==> src/rtl/ctrl_pkg.sv <==
// Shared constants for the CPU control sequencer: opcodes, T-states and control-word layout.
package ctrl_pkg;

    localparam logic [3:0] OP_NOP = 4'h0;
    localparam logic [3:0] OP_LDA = 4'h1;
    localparam logic [3:0] OP_ADD = 4'h2;
    localparam logic [3:0] OP_SUB = 4'h3;
    localparam logic [3:0] OP_STA = 4'h4;
    localparam logic [3:0] OP_LDI = 4'h5;
    localparam logic [3:0] OP_JMP = 4'h6;
    localparam logic [3:0] OP_JC  = 4'h7;
    localparam logic [3:0] OP_JZ  = 4'h8;
    localparam logic [3:0] OP_OUT = 4'hE;
    localparam logic [3:0] OP_HLT = 4'hF;

    typedef enum logic [2:0] {
        T0 = 3'd0,
        T1 = 3'd1,
        T2 = 3'd2,
        T3 = 3'd3,
        T4 = 3'd4
    } tstate_t;

    localparam int BIT_HLT = 15;
    localparam int BIT_MI  = 14;
    localparam int BIT_RI  = 13;
    localparam int BIT_RO  = 12;
    localparam int BIT_IO  = 11;
    localparam int BIT_II  = 10;
    localparam int BIT_AI  = 9;
    localparam int BIT_AO  = 8;
    localparam int BIT_EO  = 7;
    localparam int BIT_SU  = 6;
    localparam int BIT_BI  = 5;
    localparam int BIT_OI  = 4;
    localparam int BIT_CP  = 3;
    localparam int BIT_EP  = 2;
    localparam int BIT_LP  = 1;
    localparam int BIT_FI  = 0;

    localparam logic [15:0] CW_T0   = 16'h4004;
    localparam logic [15:0] CW_T1   = 16'h1408;
    localparam logic [15:0] CW_HALT = 16'h8000;

    function automatic tstate_t next_tstate(input tstate_t s);
        return (s == T4) ? T0 : tstate_t'(s + 3'd1);
    endfunction

endpackage

==> src/rtl/ctrl_microcode_rom.sv <==
// Combinational microcode: {opcode, step, cf, zf} -> {control word, last-step flag}.
module ctrl_microcode_rom
    import ctrl_pkg::*;
(
    input  logic [3:0]  opcode,
    input  logic [2:0]  step,
    input  logic        cf,
    input  logic        zf,
    output logic [15:0] ctrl_word,
    output logic        last
);

    logic nop_class;
    assign nop_class = (opcode == OP_NOP) || ((opcode >= 4'h9) && (opcode <= 4'hD));

    // The T1 word ignores the opcode; only the early-end decision for NOP looks at it.
    always_comb begin
        ctrl_word = '0;
        last      = 1'b0;
        case (step)
            T0: ctrl_word = CW_T0;
            T1: begin
                ctrl_word = CW_T1;
                last      = nop_class;
            end
            T2: begin
                last = 1'b1;
                case (opcode)
                    OP_LDA, OP_ADD, OP_SUB, OP_STA: begin
                        ctrl_word[BIT_IO] = 1'b1;
                        ctrl_word[BIT_MI] = 1'b1;
                        last              = 1'b0;
                    end
                    OP_LDI: begin
                        ctrl_word[BIT_IO] = 1'b1;
                        ctrl_word[BIT_AI] = 1'b1;
                    end
                    OP_JMP: begin
                        ctrl_word[BIT_IO] = 1'b1;
                        ctrl_word[BIT_LP] = 1'b1;
                    end
                    OP_JC: begin
                        ctrl_word[BIT_IO] = cf;
                        ctrl_word[BIT_LP] = cf;
                    end
                    OP_JZ: begin
                        ctrl_word[BIT_IO] = zf;
                        ctrl_word[BIT_LP] = zf;
                    end
                    OP_OUT: begin
                        ctrl_word[BIT_AO] = 1'b1;
                        ctrl_word[BIT_OI] = 1'b1;
                    end
                    OP_HLT: ctrl_word[BIT_HLT] = 1'b1;
                    default: ctrl_word = '0;
                endcase
            end
            T3: begin
                last = 1'b1;
                case (opcode)
                    OP_LDA: begin
                        ctrl_word[BIT_RO] = 1'b1;
                        ctrl_word[BIT_AI] = 1'b1;
                    end
                    OP_ADD, OP_SUB: begin
                        ctrl_word[BIT_RO] = 1'b1;
                        ctrl_word[BIT_BI] = 1'b1;
                        last              = 1'b0;
                    end
                    OP_STA: begin
                        ctrl_word[BIT_AO] = 1'b1;
                        ctrl_word[BIT_RI] = 1'b1;
                    end
                    default: ctrl_word = '0;
                endcase
            end
            T4: begin
                last = 1'b1;
                if ((opcode == OP_ADD) || (opcode == OP_SUB)) begin
                    ctrl_word[BIT_EO] = 1'b1;
                    ctrl_word[BIT_AI] = 1'b1;
                    ctrl_word[BIT_FI] = 1'b1;
                    ctrl_word[BIT_SU] = (opcode == OP_SUB);
                end
            end
            default: last = 1'b1;
        endcase
    end

endmodule

==> src/rtl/ctrl_sequencer.sv <==
// T-state counter plus halt latch around the microcode ROM for the 8-bit CPU.
// Define CTRL_EARLY_END_EN to let each instruction return to T0 after its last used step.
module ctrl_sequencer
    import ctrl_pkg::*;
(
    input  logic        clk,
    input  logic        rst_n,
    input  logic [3:0]  opcode,
    input  logic        cf,
    input  logic        zf,
    output logic [15:0] ctrl_word,
    output logic [2:0]  step,
    output logic        halted
);

    tstate_t     step_q;
    logic        halted_q;
    logic [15:0] rom_word;
    logic        rom_last;
    logic        end_now;

    ctrl_microcode_rom u_rom (
        .opcode    (opcode),
        .step      (step_q),
        .cf        (cf),
        .zf        (zf),
        .ctrl_word (rom_word),
        .last      (rom_last)
    );

`ifdef CTRL_EARLY_END_EN
    assign end_now = rom_last;
`else
    logic unused_rom_last;
    assign unused_rom_last = rom_last;
    assign end_now         = 1'b0;
`endif

    // HLT freezes the counter at T2; only reset leaves the halted state.
    always_ff @(posedge clk or negedge rst_n) begin
        if (!rst_n) begin
            step_q   <= T0;
            halted_q <= 1'b0;
        end else if (!halted_q) begin
            if ((step_q == T2) && (opcode == OP_HLT)) begin
                halted_q <= 1'b1;
            end else if (end_now) begin
                step_q <= T0;
            end else begin
                step_q <= next_tstate(step_q);
            end
        end
    end

    always_comb begin
        if (!rst_n) begin
            ctrl_word = '0;
        end else if (halted_q) begin
            ctrl_word = CW_HALT;
        end else begin
            ctrl_word = rom_word;
        end
    end

    assign step   = step_q;
    assign halted = halted_q;

endmodule

==> config.mk <==
export PLATFORM = asap7
export DESIGN_NAME = ctrl_sequencer
export DESIGN_NICKNAME = d
export VERILOG_FILES = /design/src/rtl/ctrl_pkg.sv /design/src/rtl/ctrl_microcode_rom.sv /design/src/rtl/ctrl_sequencer.sv
export SDC_FILE = /design/constraint.sdc
export NUM_CORES = 1
export LEC_CHECK = 0
export ABC_AREA = 0
export BUFFER_PORTS_ARGS = -buffer_cell BUFx2_ASAP7_75t_R
export CORE_AREA = 1 1 5.2 7.1
export CORNER = BC
export CTS_CLUSTER_DIAMETER = 50
export DETAILED_ROUTE_END_ITERATION = 7
export DIE_AREA = 0 0 6.2 8.1
export PLACE_DENSITY = 0.63
export SLEW_MARGIN = 20
export SYNTH_ARGS = -nofsm -noshare
export SYNTH_HDL_FRONTEND = slang
export SYNTH_SLANG_ARGS = --single-unit
export TNS_END_PERCENT = 1
==> constraint.sdc <==
# times in ps, capacitances in fF
create_clock -name clk -period 212 [get_ports clk]
set_clock_uncertainty 5 [all_clocks]
set_input_delay 42.4 -clock clk [delete_from_list [all_inputs] [get_ports clk]]
set_output_delay 42.4 -clock clk [all_outputs]
set_load 1 [all_outputs]
---- Word level (Yosys, flattened, before mapping) ----
Cells that the tools add are included.
storage, ports and cells
  flip-flop bits (word level) ............. 4
  memories ................................ 0
  memory bits (read-only) ................. 0
  RAM bits ................................ 0
  input bits .............................. 8
  latch bits .............................. 0
  output and inout port bits .............. 20
  word-level logic and storage cells ...... 50
operators by class
  $add $sub $neg .......................... 1
  multipliers ............................. 0
  divide/modulo/power cells ............... 0
  order comparisons ....................... 0
  mux-type cells .......................... 23
  eq/ne operators ......................... 14
  shift operators ......................... 0
  reductions and logical operators ........ 8
  bitwise gates (word level) .............. 2
operator list
  kind                   count
  $mux W16               2
  $pmux W6 S4            1
  $pmux W5 S4            1
  $eq A4 B3 Y1 const B   4
  $eq A4 B4 Y1 const B   3
  $mux W1                12
  $pmux W1 S3            3
  $eq A4 B2 Y1 const B   2
  $eq A3 B2 Y1 const B   2
  $reduce_or A6 Y1       1
  $eq A4 B1 Y1 const B   1
  $mux W2                2
  $reduce_or A4 Y1       1
  $add A3 B1 Y3 const B  1
  $eq A3 B1 Y1 const B   1
  $eq A3 B3 Y1 const B   1
  $logic_not A3 Y1       1
  $mux W3                1
  $reduce_or A3 Y1       1
  $not A1 Y1             2
  $pmux W1 S2            1
  $reduce_and A2 Y1      1
  $reduce_or A2 Y1       1
  $logic_and A1 B1 Y1    1
  $logic_or A1 B1 Y1     1

---- Depth between registers and ports, before layout ----
Gate-level depths: netlist (run 1).
  depth in word-level cells ............... 6
  gate-level depth with buffers ........... 5
  depth with buffers taken out ............ 4

---- Hierarchy ----
Synthesis (run 1) repeated with hierarchy kept, for this count alone.
unflattened totals
  cell total of the unflattened synthesis .. 99
  area total of the unflattened synthesis .. 10.527 um2
modules (own cells, without submodules)
  module              cells an instance  times used  area an instance (um2)  sequential area each (um2)
  ctrl_microcode_rom  59                 1           5.672                   0.000
  ctrl_sequencer      40                 1           4.855                   1.516

---- Worst setup path before layout (run 1) ----
Ideal clock, no wire load.
  path type ............................... register to output
  start ................................... register step_q[2], in the netlist step[2]
  end ..................................... output port ctrl_word[6]
  setup slack ............................. 21.4 ps
  cell stages (with the launch flop) ...... 5
  arrival ................................. 143.2 ps
  path buffers ............................ 0
  data required time ...................... 164.6 ps
  cell sequence ........................... DFFASRHQNx1 -> INVx3 -> AND5x1 -> AND3x2 -> AND2x4
between the ends
  longest elaborated chain between the ends .. 4
RTL lines
  what                    RTL line                  text
  from (decl)             ctrl_sequencer.sv:16      tstate_t step_q;
  from (signal assigned)  ctrl_sequencer.sv:50      step_q <= next_tstate(step_q);
  $eq A3 B3 Y1            ctrl_microcode_rom.sv:20  case (step)
  $mux W2                 n/a
  $mux W16                ctrl_sequencer.sv:58      end else if (halted_q) begin
  $mux W16                ctrl_sequencer.sv:56      if (!rst_n) begin
  to (decl)               ctrl_sequencer.sv:11      output logic [15:0] ctrl_word,
No other way between the ends.

---- Worst setup path after layout (run 1) ----
  start ................................... register step_q[0], in the netlist step[0]
  end ..................................... output port ctrl_word[8]
between the ends
  longest elaborated chain between the ends .. 4
  elaborated cells between the ends (all ways) .. 5
  classes of those cells .................. 2 x eq/ne; 3 x mux
RTL lines
  what             RTL line
  $eq A3 B2 Y1     ctrl_microcode_rom.sv:20
  $pmux W1 S2 (*)  ctrl_microcode_rom.sv:20
  $mux W16 (*)     ctrl_sequencer.sv:58
  $mux W16 (*)     ctrl_sequencer.sv:56
Every way passes the cells marked *; elsewhere a longest branch is shown, timed or not.

==> metrics.yaml, run 1 <==
routing:
  wire_per_inst_um: 1.33
  wl_m2_um: 74
  first_pass_iters: 2
  drc: 0
  vias_per_cell: 5.08
  m4_length_um: 22
  wl_m3_um: 106
  ant_nets: 0
  drt_iter0_drc: 16
  wl_um: 211
  num_vias: 807
placement:
  dpl_cell_area_um2: 11.5
  port_buffers: 27
  gp_congestion: 0.519
  dp_hpwl_um: 156
  placed_cells: 142
  place_ws_ps: 7.66
synth:
  yosysSeqAreaShare_pct: 18.5
  ys_types: 25
  ys_seq_elements: 4
  synth_area_um2: 8.19
  synth_cells: 67
  ys_warn_count: 1
  syn_avg_cell_area_um2: 0.122
die:
  fp.dieW_um: 6.20
  io-pin-count: 28
  die_area_um2: 50.2
  initial_core_util_pct: 33.2
  die_h_um: 8.10
  num_rows: 22
  coreArea_um2: 24.7
global_route:
  globalRouteTotalUtil_pct: 5.29
  grt_start_max_net_pins: 13
  overflow: 0
  grt_pass1_vias: 820
  grt_pass1_wl_um: 342
sta:
  hold_viol: 0
  max_freq_mhz: 4590
  worstMarginPinSlew_ps: 39.6
  report.final.slew_viol_count: 0
  relSlewSlack_pct: 87.6
  fin_ws_ps: -5.72
  post-route-period-util_pct: 103
  rsz0062_at_grt: "true"
  finalCriticalPeriod_ps: 218
  setup_viol: 6
  whs_ps: 26.1
run:
  cap_violations: 0
layout:
  antennaDiodeCount: 0
  layout_commonest_cell: "BUFx3"
  synthToLayoutAreaGrowth_pct: 68.9
  layout_common_cells: "BUFx3 (26), BUFx2 (23), AND3x1 (7)"
  design_area_um2: 13.8
  stdcell_count: 159
  nets: 125
  drive_gt1_share_pct: 69.6
clock_tree:
  worstSkewPairLatency_ps: 25
  cts_made_buffers: 3
  path_clk_slew_ps: 7
  ctsHoldBuffers: 0
  htree_levels: 1
  cts_root_buf: "BUFx2"
  cts.path.max_buffers: 2
  clock-sinks: 4
  cts_tree: "done"
worst_setup_path:
  slowest_stage: "DFFASRHQNx1"
  critPathBufInv: 3
  cp-endpoint: "ctrl_word[8]"
  crit_path_end_kind: "primary output"
  cp.arrival_ps: 170
  path_class: "reg2out"
  startpoint_type: "flip-flop"
  required_ps: 165
  ff2ff_path_depth: 7
  crit_cells: 6
  slowest_delay_ps: 40
  cp_top_family: "simple AND/OR/NAND/NOR gates"
  r2r-start: "step[2]"
  crit_path_max_fanout: 6
  worstSetupStartpoint: "step[0]"
  crit_chain: "BUFx6f > INVx3 > AND5x2 > AO22x1 > AND3x2 > BUFx3"
  rr_endpoint: "step[0]"
  rrSetupSlack_ps: 63
power:
  ir_drop_v: 0.00671
  power.density_mw_per_mm2: 29100
  p_leak_uw: 0.00844
min_path:
  min_path_type: "in2async"
outcome:
  violations: "setup timing"
  outcome: "finished, violations left"
[flip-flops by register name, indices dropped and copies added (netlist names)]
name / flops
halted: 1
step: 3
[layout make-up]
type	count	area [um2]
multi-input combinational	49	6.12
tap	44	1.28
clock buffer	3	0.219
tie	4	0.175
sequential	4	1.52
inverter	6	0.350
fill	141	10.9
timing repair buffer	49	4.17
[cells in the mapped netlist (all sizes together)]
cell | n | share of area, %
OA21 | 6 | 7.5
AND5 | 7 | 14
XNOR2 | 3 | 5.9
OR2 | 1 | 1.1
DFFASRHQN | 4 | 19
NOR2 | 6 | 7.1
NAND2 | 1 | 1.1
AO21 | 5 | 5.3
AND2 | 4 | 5.0
AND4 | 3 | 3.9
AO22 | 2 | 3.2
OA211 | 2 | 2.8
AND3 | 9 | 10
TIEHI | 1 | 0.53
BUF | 7 | 9.6
INV | 6 | 4.3
[worst min path at each step]
stage,from,endpoint
floorplan,rst_n,halted
global placement,rst_n,step[2]
detailed placement,rst_n,halted
CTS,rst_n,step[2]
global route,rst_n,halted
finish,rst_n,step[2]
[what timing repair did]
item                                   4_1_cts  5_1_grt
setup endpoints to repair                   12       10
setup buffers                               13        1
pin swaps                                    3        3
endpoints found under the hold margin        0        0
gates resized for setup                      7        5
gates cloned                                 0        0
[logic make-up after synthesis]
kind of cell,share of synthesized area [%]
compound gates,18.9
xor+xnor,5.87
buf+inv,13.9
flops,18.5
simple gates,42.3
other cells,0.534
[per-stage QoR]
step | utilization [%] | TNS, ps | power, uW
final | 56.0 | -16.9 | 402
after global routing | 56.0 | -47.0 | 416
after CTS | 55.0 | -21.3 | 395
after detailed placement | 46.5 | 0 | 285
after global placement | 46.5 | 0 | 285
after floorplan | - | 0 | 232
[metal layers]
layer	global-route usage, %	vias to the layer above	part of all wire, %
M7	0	-	0
M6	0	0	0
M5	1.83	0	3.3
M4	2.41	13	10
M3	11.3	39	50
M2	10.1	421	35
M1	-	334	-
[power breakdown]
part | internal [uW] | switching, uW | leakage, uW
Sequential | 51.6 | 16.5 | 0.000468
Combinational | 177 | 127 | 0.00784
Clock | 18.6 | 10.9 | 0.000130
No activity file was read; power rests on OpenSTA's default activity.
==> run 2, diff against run 1 <==
--- a/config.mk
+++ b/config.mk
@@ -7,12 +7,12 @@
 export LEC_CHECK = 0
 export ABC_AREA = 0
 export BUFFER_PORTS_ARGS = -buffer_cell BUFx2_ASAP7_75t_R
-export CORE_AREA = 1 1 5.2 7.1
+export CORE_AREA = 1 1 5.7 7.8
 export CORNER = BC
 export CTS_CLUSTER_DIAMETER = 50
 export DETAILED_ROUTE_END_ITERATION = 7
-export DIE_AREA = 0 0 6.2 8.1
-export PLACE_DENSITY = 0.63
+export DIE_AREA = 0 0 6.7 8.8
+export PLACE_DENSITY = 0.54
 export SLEW_MARGIN = 20
 export SYNTH_ARGS = -nofsm -noshare
 export SYNTH_HDL_FRONTEND = slang
==> metrics.yaml, run 2 (synthesis gave the netlist of run 1 again) <==
global_route:
  grt_start_max_net_pins: 13
  grt_pass1_vias: 807
  overflow: 0
  grt_pass1_wl_um: 356
  globalRouteTotalUtil_pct: 4.81
die:
  num_rows: 24
  fp.dieW_um: 6.70
  io-pin-count: 28
  coreArea_um2: 30.1
  die_h_um: 8.80
  die_area_um2: 59.0
  initial_core_util_pct: 27.2
worst_setup_path:
  cp.arrival_ps: 167
  startpoint_type: "flip-flop"
  worstSetupStartpoint: "step[2]"
  path_class: "reg2out"
  r2r-start: "halted"
  rr_endpoint: "step[0]"
  crit_path_max_fanout: 6
  required_ps: 165
  crit_path_end_kind: "primary output"
  rrSetupSlack_ps: 66
  ff2ff_path_depth: 5
layout:
  nets: 118
  stdcell_count: 156
  layout_commonest_cell: "BUFx2"
  synthToLayoutAreaGrowth_pct: 61.7
  layout_common_cells: "BUFx2 (25), BUFx3 (18), AND3x1 (7)"
  nFillCells: 183
  drive_gt1_share_pct: 67.6
  largest_reg_flops: 3
  antennaDiodeCount: 0
routing:
  first_pass_iters: 3
  drt_iter0_drc: 7
  vias_per_cell: 5.15
  drc: 0
  wire_per_inst_um: 1.40
  wl_um: 219
  num_vias: 803
  ant_nets: 0
sta:
  setup_viol: 3
  report.final.slew_viol_count: 0
  fin_ws_ps: -1.97
  max_freq_mhz: 4670
  hold_viol: 0
  post-route-period-util_pct: 101
  relSlewSlack_pct: 86.7
  rsz0062_at_grt: "true"
  finalCriticalPeriod_ps: 214
  worstMarginPinSlew_ps: 42.6
clock_tree:
  path_clk_slew_ps: 7
  cts_made_buffers: 3
  cts.path.max_buffers: 2
  cts_tree: "done"
  ctsHoldBuffers: 0
  worstSkewPairLatency_ps: 25
  htree_levels: 1
  clock-sinks: 4
  cts_root_buf: "BUFx2"
power:
  power.density_mw_per_mm2: 27300
  p_total_uw: 361
  p_leak_uw: 0.00779
  ir_drop_v: 0.00583
placement:
  dp_hpwl_um: 170
  port_buffers: 27
  placed_cells: 146
  gp_congestion: 0.522
outcome:
  violations: "setup timing"
  outcome: "finished, violations left"
run:
  cap_violations: 0
min_path:
  min_path_type: "in2async"
## run 2: cell count changes in the layout (fill, tap and decap cells not counted)
cell,change
BUFx3,-8
BUFx2,+2
BUFx6f,-1
## run 2: report_power, final
| part | internal (uW) | switching (uW) | total (uW) |
|---|---|---|---|
| Combinational | 144 | 120 | 264 |
| Clock | 18.6 | 11.3 | 29.9 |
| Sequential | 51.5 | 16.0 | 67.5 |
## run 2: through the flow
step | setup TNS [ps] | utilization [%] | worst slack [ps] | area [um2] | hold WS (ps)
2_1_floorplan | 0 | - | 21.4 | 8.33 | 20.5
3_3_place_gp | 0 | 38.6 | 10.1 | 11.6 | 54.8
3_5_place_dp | 0 | 38.6 | 8.81 | 11.6 | 54.3
4_1_cts | -3.95 | 43.2 | -1.70 | 13.0 | 24.6
5_1_grt | -25.2 | 44.0 | -6.21 | 13.3 | 24.3
6_report | -3.77 | 44.0 | -1.97 | 13.3 | 24.8
## run 2: routing by layer
layer / wire length [um] / part of all wire, % / global-route usage, %
M5: 8 / 3.7 / 2.13
M4: 24 / 11 / 1.71
M6: 0 / 0 / 0
M7: 0 / 0 / 0
M2: 73 / 33 / 9.08
M3: 113 / 52 / 10.3
## run 2: what timing repair did
action                     in CTS  in global routing
setup endpoints to repair       9                  7
pin swaps                       7                  2
gates resized for setup         6                  4
setup buffers                   7                  0
## run 2: layout make-up
cell class | instances | area, um2 | area share, %
tap | 48 | 1.40 | 10.6
timing repair buffer | 42 | 3.47 | 26.2
inverter | 6 | 0.350 | 2.64
clock buffer | 3 | 0.219 | 1.65
tie | 4 | 0.175 | 1.32
sequential | 4 | 1.52 | 11.4
multi-input combinational | 49 | 6.12 | 46.2
## run 2: worst max-delay path by stage
stage / slack (ps) / end / cells past startpoint
finish: -2 / ctrl_word[15] / 5
global route: -6 / ctrl_word[15] / 5
CTS: -2 / ctrl_word[14] / 5
detailed placement: 9 / ctrl_word[6] / 6
global placement: 10 / ctrl_word[6] / 6
floorplan: 21 / ctrl_word[6] / 4
## run 2: critical path: stages (launching register included)
cell,delay [ps]
DFFASRHQNx1,55
BUFx3,24
AND3x1,19
AO21x1,15
AND2x2,16
BUFx3,12
==> run 3, diff against run 2 <==
--- a/config.mk
+++ b/config.mk
@@ -12,7 +12,7 @@
 export CTS_CLUSTER_DIAMETER = 50
 export DETAILED_ROUTE_END_ITERATION = 7
 export DIE_AREA = 0 0 6.7 8.8
-export PLACE_DENSITY = 0.54
+export PLACE_DENSITY = 0.55
 export SLEW_MARGIN = 20
 export SYNTH_ARGS = -nofsm -noshare
 export SYNTH_HDL_FRONTEND = slang
==> constraint.sdc (replaced) <==
# times in ps, capacitances in fF
create_clock -name clk -period 178 [get_ports clk]
set_clock_uncertainty 5 [all_clocks]
set_input_delay 35.6 -clock clk [delete_from_list [all_inputs] [get_ports clk]]
set_output_delay 35.6 -clock clk [all_outputs]
set_load 1 [all_outputs]
==> metrics.yaml, run 3 (synthesis gave the netlist of run 1 again) <==
worst_setup_path:
  required_ps: 137
  cp.arrival_ps: 167
  cp-endpoint: "ctrl_word[8]"
  crit_path_max_fanout: 5
  worstSetupStartpoint: "step[2]"
  startpoint_type: "flip-flop"
  crit_path_end_kind: "primary output"
  rrSetupSlack_ps: 23
  path_class: "reg2out"
  ff2ff_path_depth: 5
  rr_endpoint: "step[2]"
  r2r-start: "step[2]"
sta:
  finalSetupTns_ps: -339
  finalCriticalPeriod_ps: 207
  hold_viol: 0
  report.final.slew_viol_count: 0
  fin_ws_ps: -29.4
  relSlewSlack_pct: 86.0
  whs_ps: 16.3
  max_freq_mhz: 4820
  post-route-period-util_pct: 117
  setup_viol: 16
  worstMarginPinSlew_ps: 44.9
  rsz0062_at_grt: "true"
global_route:
  grt_start_max_net_pins: 11
  grt_pass1_vias: 792
  globalRouteTotalUtil_pct: 4.84
  grt_pass1_wl_um: 361
  overflow: 0
layout:
  stdcell_count: 163
  layout_commonest_cell: "BUFx3"
  largest_reg_flops: 3
  drive_gt1_share_pct: 70.4
  antennaDiodeCount: 0
  layout_common_cells: "BUFx3 (31), BUFx2 (17), AND3x1 (7)"
  synthToLayoutAreaGrowth_pct: 69.9
  nets: 125
  nFillCells: 182
die:
  coreArea_um2: 30.1
  die_h_um: 8.80
  initial_core_util_pct: 27.2
  num_rows: 24
  fp.dieW_um: 6.70
  io-pin-count: 28
  die_area_um2: 59.0
clock_tree:
  cts.path.max_buffers: 2
  clock-sinks: 4
  htree_levels: 1
  worstSkewPairLatency_ps: 25
  cts_made_buffers: 3
  path_clk_slew_ps: 7
  cts_root_buf: "BUFx2"
  cts_tree: "done"
  ctsHoldBuffers: 0
power:
  ir_drop_v: 0.00695
  power.density_mw_per_mm2: 33100
  p_total_uw: 460
  p_leak_uw: 0.00858
placement:
  placed_cells: 156
  dp_hpwl_um: 186
  port_buffers: 27
  gp_congestion: 0.541
outcome:
  violations: "setup timing"
  outcome: "finished, violations left"
run:
  cap_violations: 0
routing:
  first_pass_iters: 2
  wire_per_inst_um: 1.36
  wl_um: 222
  num_vias: 806
  vias_per_cell: 4.94
  ant_nets: 0
  drt_iter0_drc: 19
  drc: 0
min_path:
  min_path_type: "in2async"
## run 3: cell types whose count changed in the layout (fill, tap and decap cells not counted)
| cell | change |
|---|---|
| BUFx3 | +13 |
| BUFx2 | -8 |
| AND5x1 | +1 |
| AND5x2 | -1 |
| AO22x1 | -1 |
| AO22x2 | +1 |
| BUFx4f | +1 |
| BUFx6f | +1 |
| INVx1 | -1 |
| INVx2 | +1 |
## run 3: per-stage QoR
stage	area [um2]	util, %	setup slack, ps
6_report	13.9	46.3	-29.4
3_3_place_gp	12.9	43.0	-9.59
3_5_place_dp	12.9	43.0	-9.17
5_1_grt	13.9	46.3	-34.2
2_1_floorplan	8.60	-	2.49
4_1_cts	13.7	45.6	-30.0
## run 3: how the worst min path moves through the flow
stage,from,end,slack [ps],depth (start not counted)
2_1_floorplan,rst_n,halted,14,0
3_3_place_gp,rst_n,step[2],45,2
3_5_place_dp,rst_n,step[0],45,2
4_1_cts,rst_n,step[0],16,2
5_1_grt,rst_n,step[0],16,2
6_report,rst_n,step[0],16,2
## run 3: routing by layer
layer  global-route usage (%)  share of wire (%)  wire length (um)  vias to the layer above
M3                       10.3                 51               114                       54
M7                          0                  0                 0                        -
M2                       9.04                 32                72                      409
M4                       2.23                 13                28                        9
M6                          0                  0                 0                        0
M5                       1.85                2.7                 6                        0
M1                          -                  -                 -                      334
## run 3: layout make-up
type / instances / area [um2] / area share (%)
tap: 48 / 1.40 / 10.1
tie: 4 / 0.175 / 1.26
sequential: 4 / 1.52 / 10.9
clock buffer: 3 / 0.219 / 1.57
timing repair buffer: 49 / 4.29 / 30.8
inverter: 6 / 0.365 / 2.62
multi-input combinational: 49 / 5.96 / 42.8
## run 3: worst max-delay path, stage by stage, from the launching register on
cell         delay (ps)
DFFASRHQNx1          56
AND5x2               36
AO22x2               17
AND3x2               20
BUFx3                12
## run 3: where the power goes
part / switching, uW / internal (uW) / leakage (uW)
registers: 21.2 / 61.4 / 0.000468
logic: 143 / 199 / 0.00798
clock network: 13.4 / 22.2 / 0.000130
## run 3: timing repair
item	CTS	global route
setup buffers	2	2
endpoints found under the setup margin	16	17
pin swaps	9	4
gates resized for setup	15	2
